[config.mk]
export PLATFORM = asap7
export DESIGN_NAME = uart_program_loader
export DESIGN_NICKNAME = d
export VERILOG_FILES = /design/src/rtl/loader_pkg.sv /design/src/rtl/uart_rx_byte.sv /design/src/rtl/uart_program_loader.sv
export SDC_FILE = /design/constraint.sdc
export NUM_CORES = 1
export LEC_CHECK = 0
export ABC_CLOCK_PERIOD_IN_PS = 835
export BUFFER_PORTS_ARGS = -buffer_cell BUFx4_ASAP7_75t_R
export CORE_UTILIZATION = 41
export CORNER = TC
export DETAILED_ROUTE_END_ITERATION = 7
export SYNTH_ARGS = -nofsm -noshare
export SYNTH_HDL_FRONTEND = slang
export SYNTH_SLANG_ARGS = --single-unit
[constraint.sdc]
# times in ps, capacitances in fF
create_clock -name CLK -period 835 [get_ports CLK]
set_input_delay 83.5 -clock CLK [delete_from_list [all_inputs] [get_ports CLK]]
set_output_delay 83.5 -clock CLK [all_outputs]
set_load 3 [all_outputs]
[src/rtl/loader_pkg.sv]
// Shared types and helpers for the UART program loader.
// Latency: n/a (package only).
// Backpressure: n/a (package only).
//
// Contents:
//   rx_state_t    - UART receive FSM states
//   ld_state_t    - program-loader FSM states
//   clks_per_bit  - system clocks per UART bit (integer division)
package loader_pkg;

   typedef enum logic [1:0] {
      RX_IDLE,
      RX_START,
      RX_DATA,
      RX_STOP
   } rx_state_t;

   typedef enum logic [1:0] {
      L_COUNT,
      L_HI,
      L_LO,
      L_DONE
   } ld_state_t;

   function automatic int clks_per_bit(input int clk_freq, input int baud);
      return clk_freq / baud;
   endfunction

endpackage

[src/rtl/uart_rx_byte.sv]
// 8N1 UART byte receiver with a 2-flop input synchronizer.
// Latency: byte_valid pulses 1 cycle after the mid-stop-bit sample.
// Backpressure: none; the consumer must take each byte on its valid pulse.
//
// Ports:
//   i_clk, i_rst        - clock, synchronous active-high reset
//   i_rxd               - asynchronous serial line, idles high
//   o_rx_byte           - last received byte (stable while o_byte_valid is high)
//   o_byte_valid        - 1-cycle strobe for a byte with a good stop bit
//   o_frame_err_pulse   - 1-cycle strobe when a stop bit is sampled low
module uart_rx_byte
   import loader_pkg::*;
#(
   parameter int CLK_FREQ = 100000000,
   parameter int BAUD     = 9600
) (
   input  logic       i_clk,
   input  logic       i_rst,
   input  logic       i_rxd,
   output logic [7:0] o_rx_byte,
   output logic       o_byte_valid,
   output logic       o_frame_err_pulse
);

   localparam int CPB = clks_per_bit(CLK_FREQ, BAUD);
   localparam int TW  = $clog2(CPB);
   localparam logic [TW-1:0] HALF_BIT = TW'(CPB / 2);
   localparam logic [TW-1:0] FULL_M1  = TW'(CPB - 1);

   logic            r_sync1;
   logic            r_sync2;
   rx_state_t       r_state;
   rx_state_t       w_next;
   logic [TW-1:0]   r_timer;
   logic [2:0]      r_bitcnt;
   logic [7:0]      r_shift;
   logic            r_armed;
   logic            r_byte_valid;
   logic            r_frame_err;
   logic            w_line;
   logic            w_tick;

   assign w_line = r_sync2;
   assign w_tick = (r_timer == '0);

   assign o_rx_byte         = r_shift;
   assign o_byte_valid      = r_byte_valid;
   assign o_frame_err_pulse = r_frame_err;

   always_comb begin
      w_next = r_state;
      case (r_state)
         RX_IDLE:  if (r_armed && !w_line) w_next = RX_START;
         RX_START: if (w_tick) w_next = w_line ? RX_IDLE : RX_DATA;
         RX_DATA:  if (w_tick && (r_bitcnt == 3'd7)) w_next = RX_STOP;
         RX_STOP:  if (w_tick) w_next = RX_IDLE;
         default:  w_next = RX_IDLE;
      endcase
   end

   always_ff @(posedge i_clk) begin
      if (i_rst) begin
         r_sync1      <= 1'b1;
         r_sync2      <= 1'b1;
         r_state      <= RX_IDLE;
         r_timer      <= '0;
         r_bitcnt     <= '0;
         r_shift      <= '0;
         r_armed      <= 1'b0;
         r_byte_valid <= 1'b0;
         r_frame_err  <= 1'b0;
      end else begin
         r_sync1      <= i_rxd;
         r_sync2      <= r_sync1;
         r_state      <= w_next;
         r_byte_valid <= 1'b0;
         r_frame_err  <= 1'b0;
         case (r_state)
            RX_IDLE: begin
               // A new start bit is only accepted once the line has been
               // seen high, so a line stuck low after a bad stop bit (or
               // a reset mid-frame) cannot fake a start.
               if (w_line) r_armed <= 1'b1;
               if (r_armed && !w_line) r_timer <= HALF_BIT;
            end
            RX_START: begin
               if (w_tick) begin
                  r_timer  <= FULL_M1;
                  r_bitcnt <= '0;
               end else begin
                  r_timer <= r_timer - 1'b1;
               end
            end
            RX_DATA: begin
               if (w_tick) begin
                  r_shift  <= {w_line, r_shift[7:1]};
                  r_bitcnt <= r_bitcnt + 3'd1;
                  r_timer  <= FULL_M1;
               end else begin
                  r_timer <= r_timer - 1'b1;
               end
            end
            RX_STOP: begin
               if (w_tick) begin
                  if (w_line) begin
                     r_byte_valid <= 1'b1;
                  end else begin
                     r_frame_err <= 1'b1;
                     r_armed     <= 1'b0;
                  end
               end else begin
                  r_timer <= r_timer - 1'b1;
               end
            end
            default: r_timer <= '0;
         endcase
      end
   end

endmodule

[src/rtl/uart_program_loader.sv]
// Loads a program from the UART into instruction memory, one 16-bit word per byte pair.
// Latency: imem_we rises 1 cycle after the low byte's byte_valid.
// Backpressure: none; instruction memory must accept every write strobe.
//
// Ports:
//   CLK, RST     - clock, synchronous active-high reset
//   UART_TXD_IN  - serial input, 8N1, LSB first; byte 0 = word count N (0 -> 2**ADDR_W)
//   imem_we      - 1-cycle write strobe
//   imem_addr    - write word address (holds between strobes)
//   imem_wdata   - {hi, lo} instruction word (holds between strobes)
//   load_done    - set with the final write, held until reset
//   frame_err    - sticky, set on any bad stop bit
module uart_program_loader
   import loader_pkg::*;
#(
   parameter int CLK_FREQ = 100000000,
   parameter int BAUD     = 9600,
   parameter int ADDR_W   = 8
) (
   input  logic              CLK,
   input  logic              RST,
   input  logic              UART_TXD_IN,
   output logic              imem_we,
   output logic [ADDR_W-1:0] imem_addr,
   output logic [15:0]       imem_wdata,
   output logic              load_done,
   output logic              frame_err
);

   logic [7:0]        w_rx_byte;
   logic              w_byte_valid;
   logic              w_frame_err_pulse;

   ld_state_t         r_state;
   ld_state_t         w_next;
   logic [ADDR_W-1:0] r_count;
   logic [ADDR_W-1:0] r_idx;
   logic [7:0]        r_hi;
   logic              r_we;
   logic [ADDR_W-1:0] r_addr;
   logic [15:0]       r_wdata;
   logic              r_done;
   logic              r_ferr;
   logic              w_last;

   uart_rx_byte #(
      .CLK_FREQ (CLK_FREQ),
      .BAUD     (BAUD)
   ) u_rx (
      .i_clk             (CLK),
      .i_rst             (RST),
      .i_rxd             (UART_TXD_IN),
      .o_rx_byte         (w_rx_byte),
      .o_byte_valid      (w_byte_valid),
      .o_frame_err_pulse (w_frame_err_pulse)
   );

   // Count N=0 wraps to all-ones here, which yields 2**ADDR_W words.
   assign w_last = (r_idx == (r_count - ADDR_W'(1)));

   assign imem_we    = r_we;
   assign imem_addr  = r_addr;
   assign imem_wdata = r_wdata;
   assign load_done  = r_done;
   assign frame_err  = r_ferr;

   always_comb begin
      w_next = r_state;
      case (r_state)
         L_COUNT: if (w_byte_valid) w_next = L_HI;
         L_HI:    if (w_byte_valid) w_next = L_LO;
         L_LO:    if (w_byte_valid) w_next = w_last ? L_DONE : L_HI;
         L_DONE:  w_next = L_DONE;
         default: w_next = L_COUNT;
      endcase
   end

   always_ff @(posedge CLK) begin
      if (RST) begin
         r_state <= L_COUNT;
         r_count <= '0;
         r_idx   <= '0;
         r_hi    <= '0;
         r_we    <= 1'b0;
         r_addr  <= '0;
         r_wdata <= '0;
         r_done  <= 1'b0;
         r_ferr  <= 1'b0;
      end else begin
         r_state <= w_next;
         r_we    <= 1'b0;
         if (w_frame_err_pulse) r_ferr <= 1'b1;
         if (w_byte_valid) begin
            case (r_state)
               L_COUNT: r_count <= ADDR_W'(w_rx_byte);
               L_HI:    r_hi    <= w_rx_byte;
               L_LO: begin
                  r_we    <= 1'b1;
                  r_addr  <= r_idx;
                  r_wdata <= {r_hi, w_rx_byte};
                  r_idx   <= r_idx + ADDR_W'(1);
                  if (w_last) r_done <= 1'b1;
               end
               default: ;
            endcase
         end
      end
   end

endmodule

==> metrics.txt, run 1 <==
status=finished, final reports clean; ys flop type=DFFHQNx1; total via count in the routed design=3,792; critical path arrival=402 ps; Die H=14.0 um; worst r2r src=u_rx.r_timer[3]; Max clock buf depth=2; Syn Nets=450; number of instances in the placed design=538; Async SR Flop Fraction=0; Mapped Area=58.7 sq um; min Tclk post-route=342 ps; Hold/Removal Path Class=primary input to flip-flop; Setup CP Type=flip-flop to flip-flop; Initial Util=0.414; Crit path buffers/inverters=0; leading area contributor after synthesis=DFFHQNx1; library cells used by synthesis=33; Synth-to-Final Area Change=8.59%; gpl congestion=0.508; cell family contributing the most delay on the critical path=simple AND/OR/NAND/NOR gates; Avg WL per Cell=1.79 um; most frequent cells after synthesis=DFFHQNx1 (85), INVx1 (63), NAND2x1 (52), OA211x2 (52); cell count after synthesis=447; Fin Clk Skew=4.01 ps; Max Cap Viol=0; Post-Place Cell Area=62.0 sq um; Worst R2R Setup Slack=493 ps; clock sink count=85; CTS Buf Count=9; critical path peak fanout=16; residual DRC count=0; Post-DRT Antenna Nets=0; combinational group share of total power=0.372; worst r2r path cells=5; VDD IR max=1.94 mV; launch point of the worst path=u_rx.r_timer[3]; Final setup viols=0; share of layout cells above drive strength 1=0.328; internal power=0.227 mW; vias in the first global route=3,597; final-stage net count=464; CP max stage cell=AND3x1; Tcrit/Tclk final=0.409; Skew-Pair Late Insertion Delay=65 ps; sequential-to-total area share from yosys stat=0.422; WHS Path Cells=2; Multi-input gate area=28.9 sq um; cell area after layout=63.8 sq um; most frequent cell after synthesis=DFFHQNx1; Max Fclk=2930 MHz; setup TNS=0 ps; R2R Path End=u_rx.o_rx_byte[5]; crit path capture type=flip-flop; IO Pins=30; Worst Path Required=895 ps; Die W=14.0 um; post-CTS setup buffers=0; filler cell count=735; drt total wl=994 um; Sw Pwr=0.132 mW; post-synth top area share=0.422; Avg Inst Size Synth=0.131 sq um; crit-path max cell delay=84 ps; switch share=0.367; Pre-Repair DR Iteration Count=4; total core area=142 sq um; Slew HR=0.268; worst setup path end=u_rx.o_rx_byte[5]; Root Driver=BUFx4; leakage=63.6 nW; Critical Path Source Type=flip-flop; PwrDens=5640 nW/um^2; initial DRC count=66; Die Area=195 sq um; first-pass GRT wire length=1640 um; # diodes=0; total gr overflow=0; via-per-instance ratio=6.84; max-slew violations=0; CP Cell Sequence=AND5x2 > AND4x1 > AND3x1 > NAND2x1 > OA211x2; hold buffer count at CTS=0; cts repair resizes=0; hpwl dp=666 um; Worst-path clk slew=26 ps; final total power=0.359 mW; global-route usage over all layers=0.0653; num rows=44; FF+latch area=24.8 sq um; synth warn=1; WP depth=5; Reg power frac=0.418; WHS=45.6 ps; slack of the critical path=493 ps; clock share of power=0.209; dominant cells by area after synthesis=DFFHQNx1 (42%), OA211x2 (10%), NAND2x1 (7.7%); final instance count without filler cells=554; TritonCTS clock tree=built; Finished Core Util=0.450; number of synthesized register bits=85; final hold violations=0; CTS H-tree depth=3; RSZ-0062 raised after global routing=no; DP Worst Slack=496 ps; Slew @ Worst Pin=234 ps; port bufs=29; largest net degree at the start of global routing=76
[routing by layer]
layer	wire (um)	up-vias	track usage
M1	-	1556	-
M2	457	2058	0.156
M3	450	147	0.118
M4	57	31	0.0204
M5	29	0	0.0258
M6	0	0	0
M7	0	-	0
[cell families (layout without fill, tap and decap cells)]
group                      count (synthesis)  after routing  share of synthesized area
adders and majority gates                  1              1                    0.00223
buffers and inverters                     90            109                     0.0862
xor gates and xnor gates                  11             11                     0.0300
AOI/OAI and AO/OA                        107            107                      0.216
and+or+nand+nor                          153            153                      0.244
DFF                                       85             85                      0.422
[area by class of cell]
class | instances | area share
Clock inverter | 2 | 0.00274
Timing Repair Buffer | 30 | 0.0478
Multi-Input combinational cell | 272 | 0.453
Inverter | 63 | 0.0434
Tap cell | 88 | 0.0402
Clock buffer | 14 | 0.0242
Sequential cell | 85 | 0.389
[state kept, by name, indices dropped and copies added (netlist names), 2 cells and up]
name	count
r_state	2
imem_addr	8
imem_wdata	16
u_rx.o_rx_byte	8
r_count	8
r_idx	8
u_rx.r_state	2
u_rx.r_timer	14
r_hi	8
u_rx.r_bitcnt	3
[worst min path at each step]
stage,startpoint,to
final,UART_TXD_IN,u_rx.r_sync1
after global routing,UART_TXD_IN,u_rx.r_sync1
after CTS,UART_TXD_IN,u_rx.r_sync1
after detailed placement,u_rx.r_sync1,u_rx.r_sync2
after global placement,u_rx.o_frame_err_pulse,frame_err
after floorplan,u_rx.r_sync1,u_rx.r_sync2
[power by group through the flow]
stage               sequential [mW]  clock [mW]  combinational [mW]
floorplan                     0.151           0               0.132
global placement              0.155           0               0.131
detailed placement            0.156           0               0.132
CTS                           0.150      0.0763               0.133
global route                  0.151      0.0798               0.139
finish                        0.150      0.0752               0.134
[cells in the final DEF, fill, tap and decap left out, types with 3 or more instances in the layout]
cell type | synthesis | routed
OR3x1 | 24 | 24
AND3x1 | 18 | 18
OA211x2 | 52 | 52
AND4x1 | 8 | 8
NAND2x1 | 52 | 52
OAI21x1 | 7 | 7
XNOR2x2 | 5 | 5
XOR2x2 | 6 | 6
OR2x2 | 10 | 10
BUFx2 | 24 | 3
AOI21x1 | 11 | 11
NOR2x1 | 12 | 12
AOI221x1 | 4 | 4
DFFHQNx1 | 85 | 85
OA21x2 | 12 | 12
INVx1 | 63 | 62
AND2x2 | 16 | 16
AND5x1 | 6 | 6
AO32x1 | 3 | 3
AO21x1 | 12 | 12
BUFx4 | 0 | 38
Power figures use the tool's default switching activity.
==> inputs of run 2 (changes only) <==
--- a/config.mk
+++ b/config.mk
@@ -5,7 +5,8 @@
 export SDC_FILE = /design/constraint.sdc
 export NUM_CORES = 1
 export LEC_CHECK = 0
-export ABC_CLOCK_PERIOD_IN_PS = 835
+export ABC_AREA = 1
+export ABC_CLOCK_PERIOD_IN_PS = 280
 export BUFFER_PORTS_ARGS = -buffer_cell BUFx4_ASAP7_75t_R
 export CORE_UTILIZATION = 41
 export CORNER = TC
==> constraint.sdc (replaced) <==
# times in ps, capacitances in fF
create_clock -name CLK -period 280 [get_ports CLK]
set_input_delay 28 -clock CLK [delete_from_list [all_inputs] [get_ports CLK]]
set_output_delay 28 -clock CLK [all_outputs]
set_load 3 [all_outputs]
==> metrics.txt, run 2 <==
busiest metal layer after global routing=M2; Slew @ Worst Pin=162 ps; crit path capture type=flip-flop; WP depth=10; DP Worst Slack=-5.08 ps; post-synthesis adder-cell area fraction=0; first-pass GRT wire length=1610 um; total gr overflow=0; Setup CP Type=flip-flop to flip-flop; main combinational cell family by area after synthesis=compound AO/OA/AOI/OAI gates; Post-Place Cell Area=67.5 sq um; sequential-to-total area share from yosys stat=0.408; M3 usage=0.120; filler cell count=755; Initial Util=0.421; worst setup path end=u_rx.r_state[0]; vias in the first global route=3,592; synth warn=1; XOR/XNOR Fraction of Synth Area=0.0607; RSZ-0062 raised after global routing=yes; Synth-to-Final Area Change=17.0%; min Tclk post-route=278 ps; Mapped Area=60.8 sq um; dominant cells by area after synthesis=DFFHQNx1 (41%), AOI21x1 (9.2%), OA21x2 (8.4%); cell area after layout=71.2 sq um; TritonCTS clock tree=built; num rows=44; Worst R2R Setup Slack=2 ps; CP Cell Sequence=INVx6 > NOR2x2 > NAND2x2 > NOR2x2 > NAND3x2 > BUFx3 > OAI21x1 > NAND2x1 > XOR2x2 > NOR2x1; Tcrit/Tclk final=0.995; critical path peak fanout=5; total core area=144 sq um; Root Driver=BUFx4; PwrDens=16,200 nW/um^2; Die H=14.2 um; most frequent cells after synthesis=DFFHQNx1 (85), INVx1 (81), OA21x2 (50); total via count in the routed design=3,690; M4 GRT Util=0.0266; M2 usage=0.145; most frequent cell after synthesis=DFFHQNx1; CTS H-tree depth=3; number of synthesized register bits=85; launch point of the worst path=u_rx.r_timer[2]; Syn Nets=473; clock sink count=85; Avg WL per Cell=1.57 um; final-stage net count=530; Max Cap Viol=0; R2R Path End=u_rx.r_state[0]; crit-path max cell delay=73 ps; # diodes=0; critical path arrival=330 ps; compound-gate portion of the synthesized area=0.255; commonest non-fill, non-tap cells in the layout=DFFHQNx1 (85), INVx1 (80), OA21x2 (50); gpl congestion=0.531; Async SR Flop Fraction=0; library cells used by synthesis=26; CTS Buf Count=9; CP max stage cell=DFFHQNx1; Hold/Removal Path Class=primary input to flip-flop; via-per-instance ratio=5.95; Die W=14.2 um; IO Pins=30; status=finished, final reports clean; hpwl dp=707 um; commonest non-fill, non-tap cell in the layout=DFFHQNx1; Worst Path Required=332 ps; initial DRC count=54; largest net degree at the start of global routing=43; VDD IR max=4.64 mV; Final setup viols=0; Skew-Pair Late Insertion Delay=66 ps; post-synth top area share=0.408; share of layout cells above drive strength 1=0.372; Top cell by count, worst path=NOR2x2; global-route usage over all layers=0.0635; max reg flops=16; Die Area=201 sq um; Finished Core Util=0.493; slack of the critical path=1.52 ps; Worst-path clk slew=28 ps; residual DRC count=0; max-slew violations=0; leakage=73.5 nW; Post-DRT Antenna Nets=0; Critical Path Source Type=flip-flop; Max Fclk=3590 MHz; Avg Inst Size Synth=0.129 sq um; leading area contributor after synthesis=DFFHQNx1; cell family contributing the most delay on the critical path=simple AND/OR/NAND/NOR gates; Crit path buffers/inverters=2; ys flop type=DFFHQNx1; Fin Clk Skew=4.46 ps; Pre-Repair DR Iteration Count=3; worst r2r src=u_rx.r_timer[2]; Max clock buf depth=2; Slew HR=0.493; port bufs=29; final hold violations=0; worst r2r path cells=10; drt total wl=974 um; simple-gate portion of the synthesized area=0.188; cell count after synthesis=470
==> run 2: cell count changes after synthesis, moves of 6 or more <==
cell,before,now
OA211x2,52,11
OA21x2,12,50
AOI21x1,11,48
OR3x1,24,1
INVx1,63,81
AO21x1,12,27
NAND2x1,52,37
NOR2x1,12,27
XOR2x2,6,17
NAND3x1,2,12
OR2x2,10,1
AND3x1,18,11
AND4x1,8,1
AND5x1,6,0
==> run 2: how the worst min path moves through the flow <==
stage                             from           end  slack, ps  cells past startpoint
after floorplan            UART_TXD_IN  u_rx.r_sync1         38                      1
after global placement    u_rx.r_sync1  u_rx.r_sync2         47                      1
after detailed placement  u_rx.r_sync1  u_rx.r_sync2         46                      1
after CTS                  UART_TXD_IN  u_rx.r_sync1          3                      3
after global routing       UART_TXD_IN  u_rx.r_sync1        0.1                      3
final                      UART_TXD_IN  u_rx.r_sync1          5                      3
==> run 2: through the flow <==
step / power [mW] / setup TNS (ps) / hold slack [ps] / cells
6_report: 1.15 / 0 / 5.11 / 620
5_1_grt: 1.19 / -95.3 / 0.105 / 620
3_5_place_dp: 0.877 / -36.9 / 46.5 / 593
2_1_floorplan: 0.801 / -634 / 38.1 / 470
3_3_place_gp: 0.874 / -4.65 / 46.8 / 593
4_1_cts: 1.12 / 0 / 2.76 / 612
==> run 2: cell type report <==
class | instances | area (sq um) | area share
clock inverter | 4 | 0.642 | 0.00901
multi-input combinational | 280 | 31.0 | 0.436
tap | 88 | 2.57 | 0.0361
sequential | 85 | 24.8 | 0.348
timing repair buffer | 68 | 6.82 | 0.0959
clock buffer | 12 | 1.55 | 0.0217
inverter | 83 | 3.79 | 0.0533
==> run 2: what timing repair did <==
action,CTS,global route
setup buffers,2,7
setup endpoints to repair,17,27
pin swaps,0,10
cloned,0,1
hold buffers,1,0
gates resized for setup,1,9
hold endpoints to repair,1,0
==> run 2: cell families (layout without fill, tap and decap cells) <==
logic type,after synthesis,after routing
compound gates,145,145
simple gates,112,112
flops,85,85
xor+xnor,23,23
buf+inv,105,167
==> run 2: routing by layer <==
metal  wire length [um]  vias up
M1                    -     1607
M2                  440     1980
M3                  461       75
M4                   49       28
M5                   23        0
M6                    0        0
M7                    0        -
==> run 2: power breakdown <==
group | switching (mW) | leakage, nW | total (mW) | internal, mW
combinational | 0.250 | 52.3 | 0.487 | 0.237
clock | 0.137 | 2.55 | 0.250 | 0.113
sequential | 0.0200 | 18.7 | 0.418 | 0.398
==> run 2: worst reg2reg max path, delay by kind of cell (launching register included) <==
| family | cells | stage delay (ps) |
|---|---|---|
| simple gates | 6 | 101 |
| flops | 1 | 73 |
| compound gates | 1 | 23 |
| xor+xnor | 1 | 30 |
| buf+inv | 2 | 38 |
==> inputs of run 3 (changes only) <==
--- a/config.mk
+++ b/config.mk
@@ -11,6 +11,7 @@
 export CORE_UTILIZATION = 41
 export CORNER = TC
 export DETAILED_ROUTE_END_ITERATION = 7
+export GPL_TIMING_DRIVEN = 0
 export SYNTH_ARGS = -nofsm -noshare
 export SYNTH_HDL_FRONTEND = slang
 export SYNTH_SLANG_ARGS = --single-unit
==> metrics.txt, run 3 (synthesis results as in run 2) <==
status=finished, final reports clean; Die Area=201 sq um; critical path peak fanout=4; RSZ-0062 raised after global routing=yes; WL M4=57 um; Max clock buf depth=2; final hold violations=0; global-route usage over all layers=0.0694; # diodes=0; total core area=144 sq um; Critical Path Source Type=flip-flop; commonest non-fill, non-tap cells in the layout=DFFHQNx1 (85), INVx1 (79), OA21x2 (50); cell area after layout=71.8 sq um; IO Pins=30; crit path capture type=flip-flop; Pre-Repair DR Iteration Count=4; leakage=74.4 nW; final instance count without filler cells=627; port bufs=28; slack of the critical path=1.23 ps; final-stage net count=538; Post-Place Cell Area=66.4 sq um; commonest non-fill, non-tap cell in the layout=DFFHQNx1; Avg WL per Cell=1.72 um; Max Cap Viol=0; clock sink count=85; Root Driver=BUFx4; Die W=14.2 um; gpl congestion=0.521; Synth-to-Final Area Change=18.1%; Slew @ Worst Pin=83.6 ps; number of instances in the placed design=586; Setup CP Type=flip-flop to flip-flop; TritonCTS clock tree=built; residual DRC count=0; WHS Path Cells=3; via-per-instance ratio=6.19; Finished Core Util=0.498; max-slew violations=0; max reg flops=16; drt total wl=1080 um; WL M2=494 um; Worst-path clk slew=27 ps; total via count in the routed design=3,881; Worst Path Required=331 ps; num rows=44; initial DRC count=25; Max Fclk=3590 MHz; Final setup viols=0; clock share of power=0.236; Post-DRT Antenna Nets=0; worst r2r path cells=11; final total power=1.20 mW; filler cell count=739; Reg power frac=0.349; DP Worst Slack=-58.8 ps; Fin Clk Skew=4.56 ps; combinational group share of total power=0.415; CTS Buf Count=9; vias in the first global route=3,662; Skew-Pair Late Insertion Delay=66 ps; Die H=14.2 um; Initial Util=0.421; Worst R2R Setup Slack=1 ps; Slew HR=0.739; Tcrit/Tclk final=0.996; Hold/Removal Path Class=primary input to flip-flop; first-pass GRT wire length=1740 um; switch share=0.341; largest net degree at the start of global routing=15; CTS H-tree depth=3; total gr overflow=0; hpwl dp=775 um; Sw Pwr=0.409 mW; share of layout cells above drive strength 1=0.388; critical path arrival=329 ps; PwrDens=16,700 nW/um^2; min Tclk post-route=279 ps; M3 Wirelength=494 um; VDD IR max=5.45 mV; internal power=0.792 mW
## run 3: changes by cell type in the layout (fill, tap and decap cells not counted), sizes merged
cell,change
INV,-1
CKINVDC,-1
BUF,+9
## run 3: power groups by stage
| stage | Clock [mW] | Combinational [mW] | Sequential (mW) |
|---|---|---|---|
| global route | 0.300 | 0.522 | 0.421 |
| global placement | 0 | 0.386 | 0.441 |
| floorplan | 0 | 0.361 | 0.439 |
| finish | 0.283 | 0.499 | 0.419 |
| detailed placement | 0 | 0.388 | 0.442 |
| CTS | 0.288 | 0.472 | 0.420 |
## run 3: final timing paths
kind	end	from
worst max-delay path	u_rx.r_timer[9]	u_rx.r_timer[0]
worst min-delay path	u_rx.r_sync1	UART_TXD_IN
worst max register to register	u_rx.r_timer[9]	u_rx.r_timer[0]
worst min register to register	u_rx.r_sync2	u_rx.r_sync1
## run 3: critical path, cell delays in order, from the launching register on
cell and delay (ps):
DFFHQNx1 66, NAND2x2 24, NOR2x2 16, NAND2x2 17, NOR2x2 17, NAND3x2 20
BUFx3 24, OAI21x1 19, BUFx6f 26, AOI21x1 13, NAND2x1 11, AOI21x1 12
## run 3: metrics by stage
stage | setup TNS (ps) | hold WS, ps
6_report | 0 | 7.33
3_3_place_gp | -1261 | 47.2
2_1_floorplan | -634 | 38.1
3_5_place_dp | -1328 | 47.4
5_1_grt | -90.1 | 2.00
4_1_cts | -2.33 | 4.83
## run 3: final cells by class
type	instances	area, sq um	share of cell area
timing repair buffer	54	5.39	0.0751
buffer	22	1.76	0.0246
tap	88	2.57	0.0357
sequential	85	24.8	0.345
inverter	83	3.82	0.0532
clock inverter	2	0.219	0.00305
clock buffer	13	2.07	0.0288
multi-input combinational	280	31.2	0.434
## run 3: repair_timing
action                                  in CTS  in global routing
pin swaps                                   10                 16
gates resized for setup                      7                 12
endpoints found under the setup margin      32                 25
endpoints found under the hold margin        3                  0
cloned                                       0                  1
setup buffers                               19                  4
hold buffers                                 2                  0
## run 3: metal layers
layer,GRT usage,part of all wire,vias up
M1,-,-,1622
M2,0.169,0.46,2099
M3,0.127,0.46,131
M4,0.0169,0.053,29
M5,0.0265,0.028,0
M6,0,0,0
M7,0,0,-
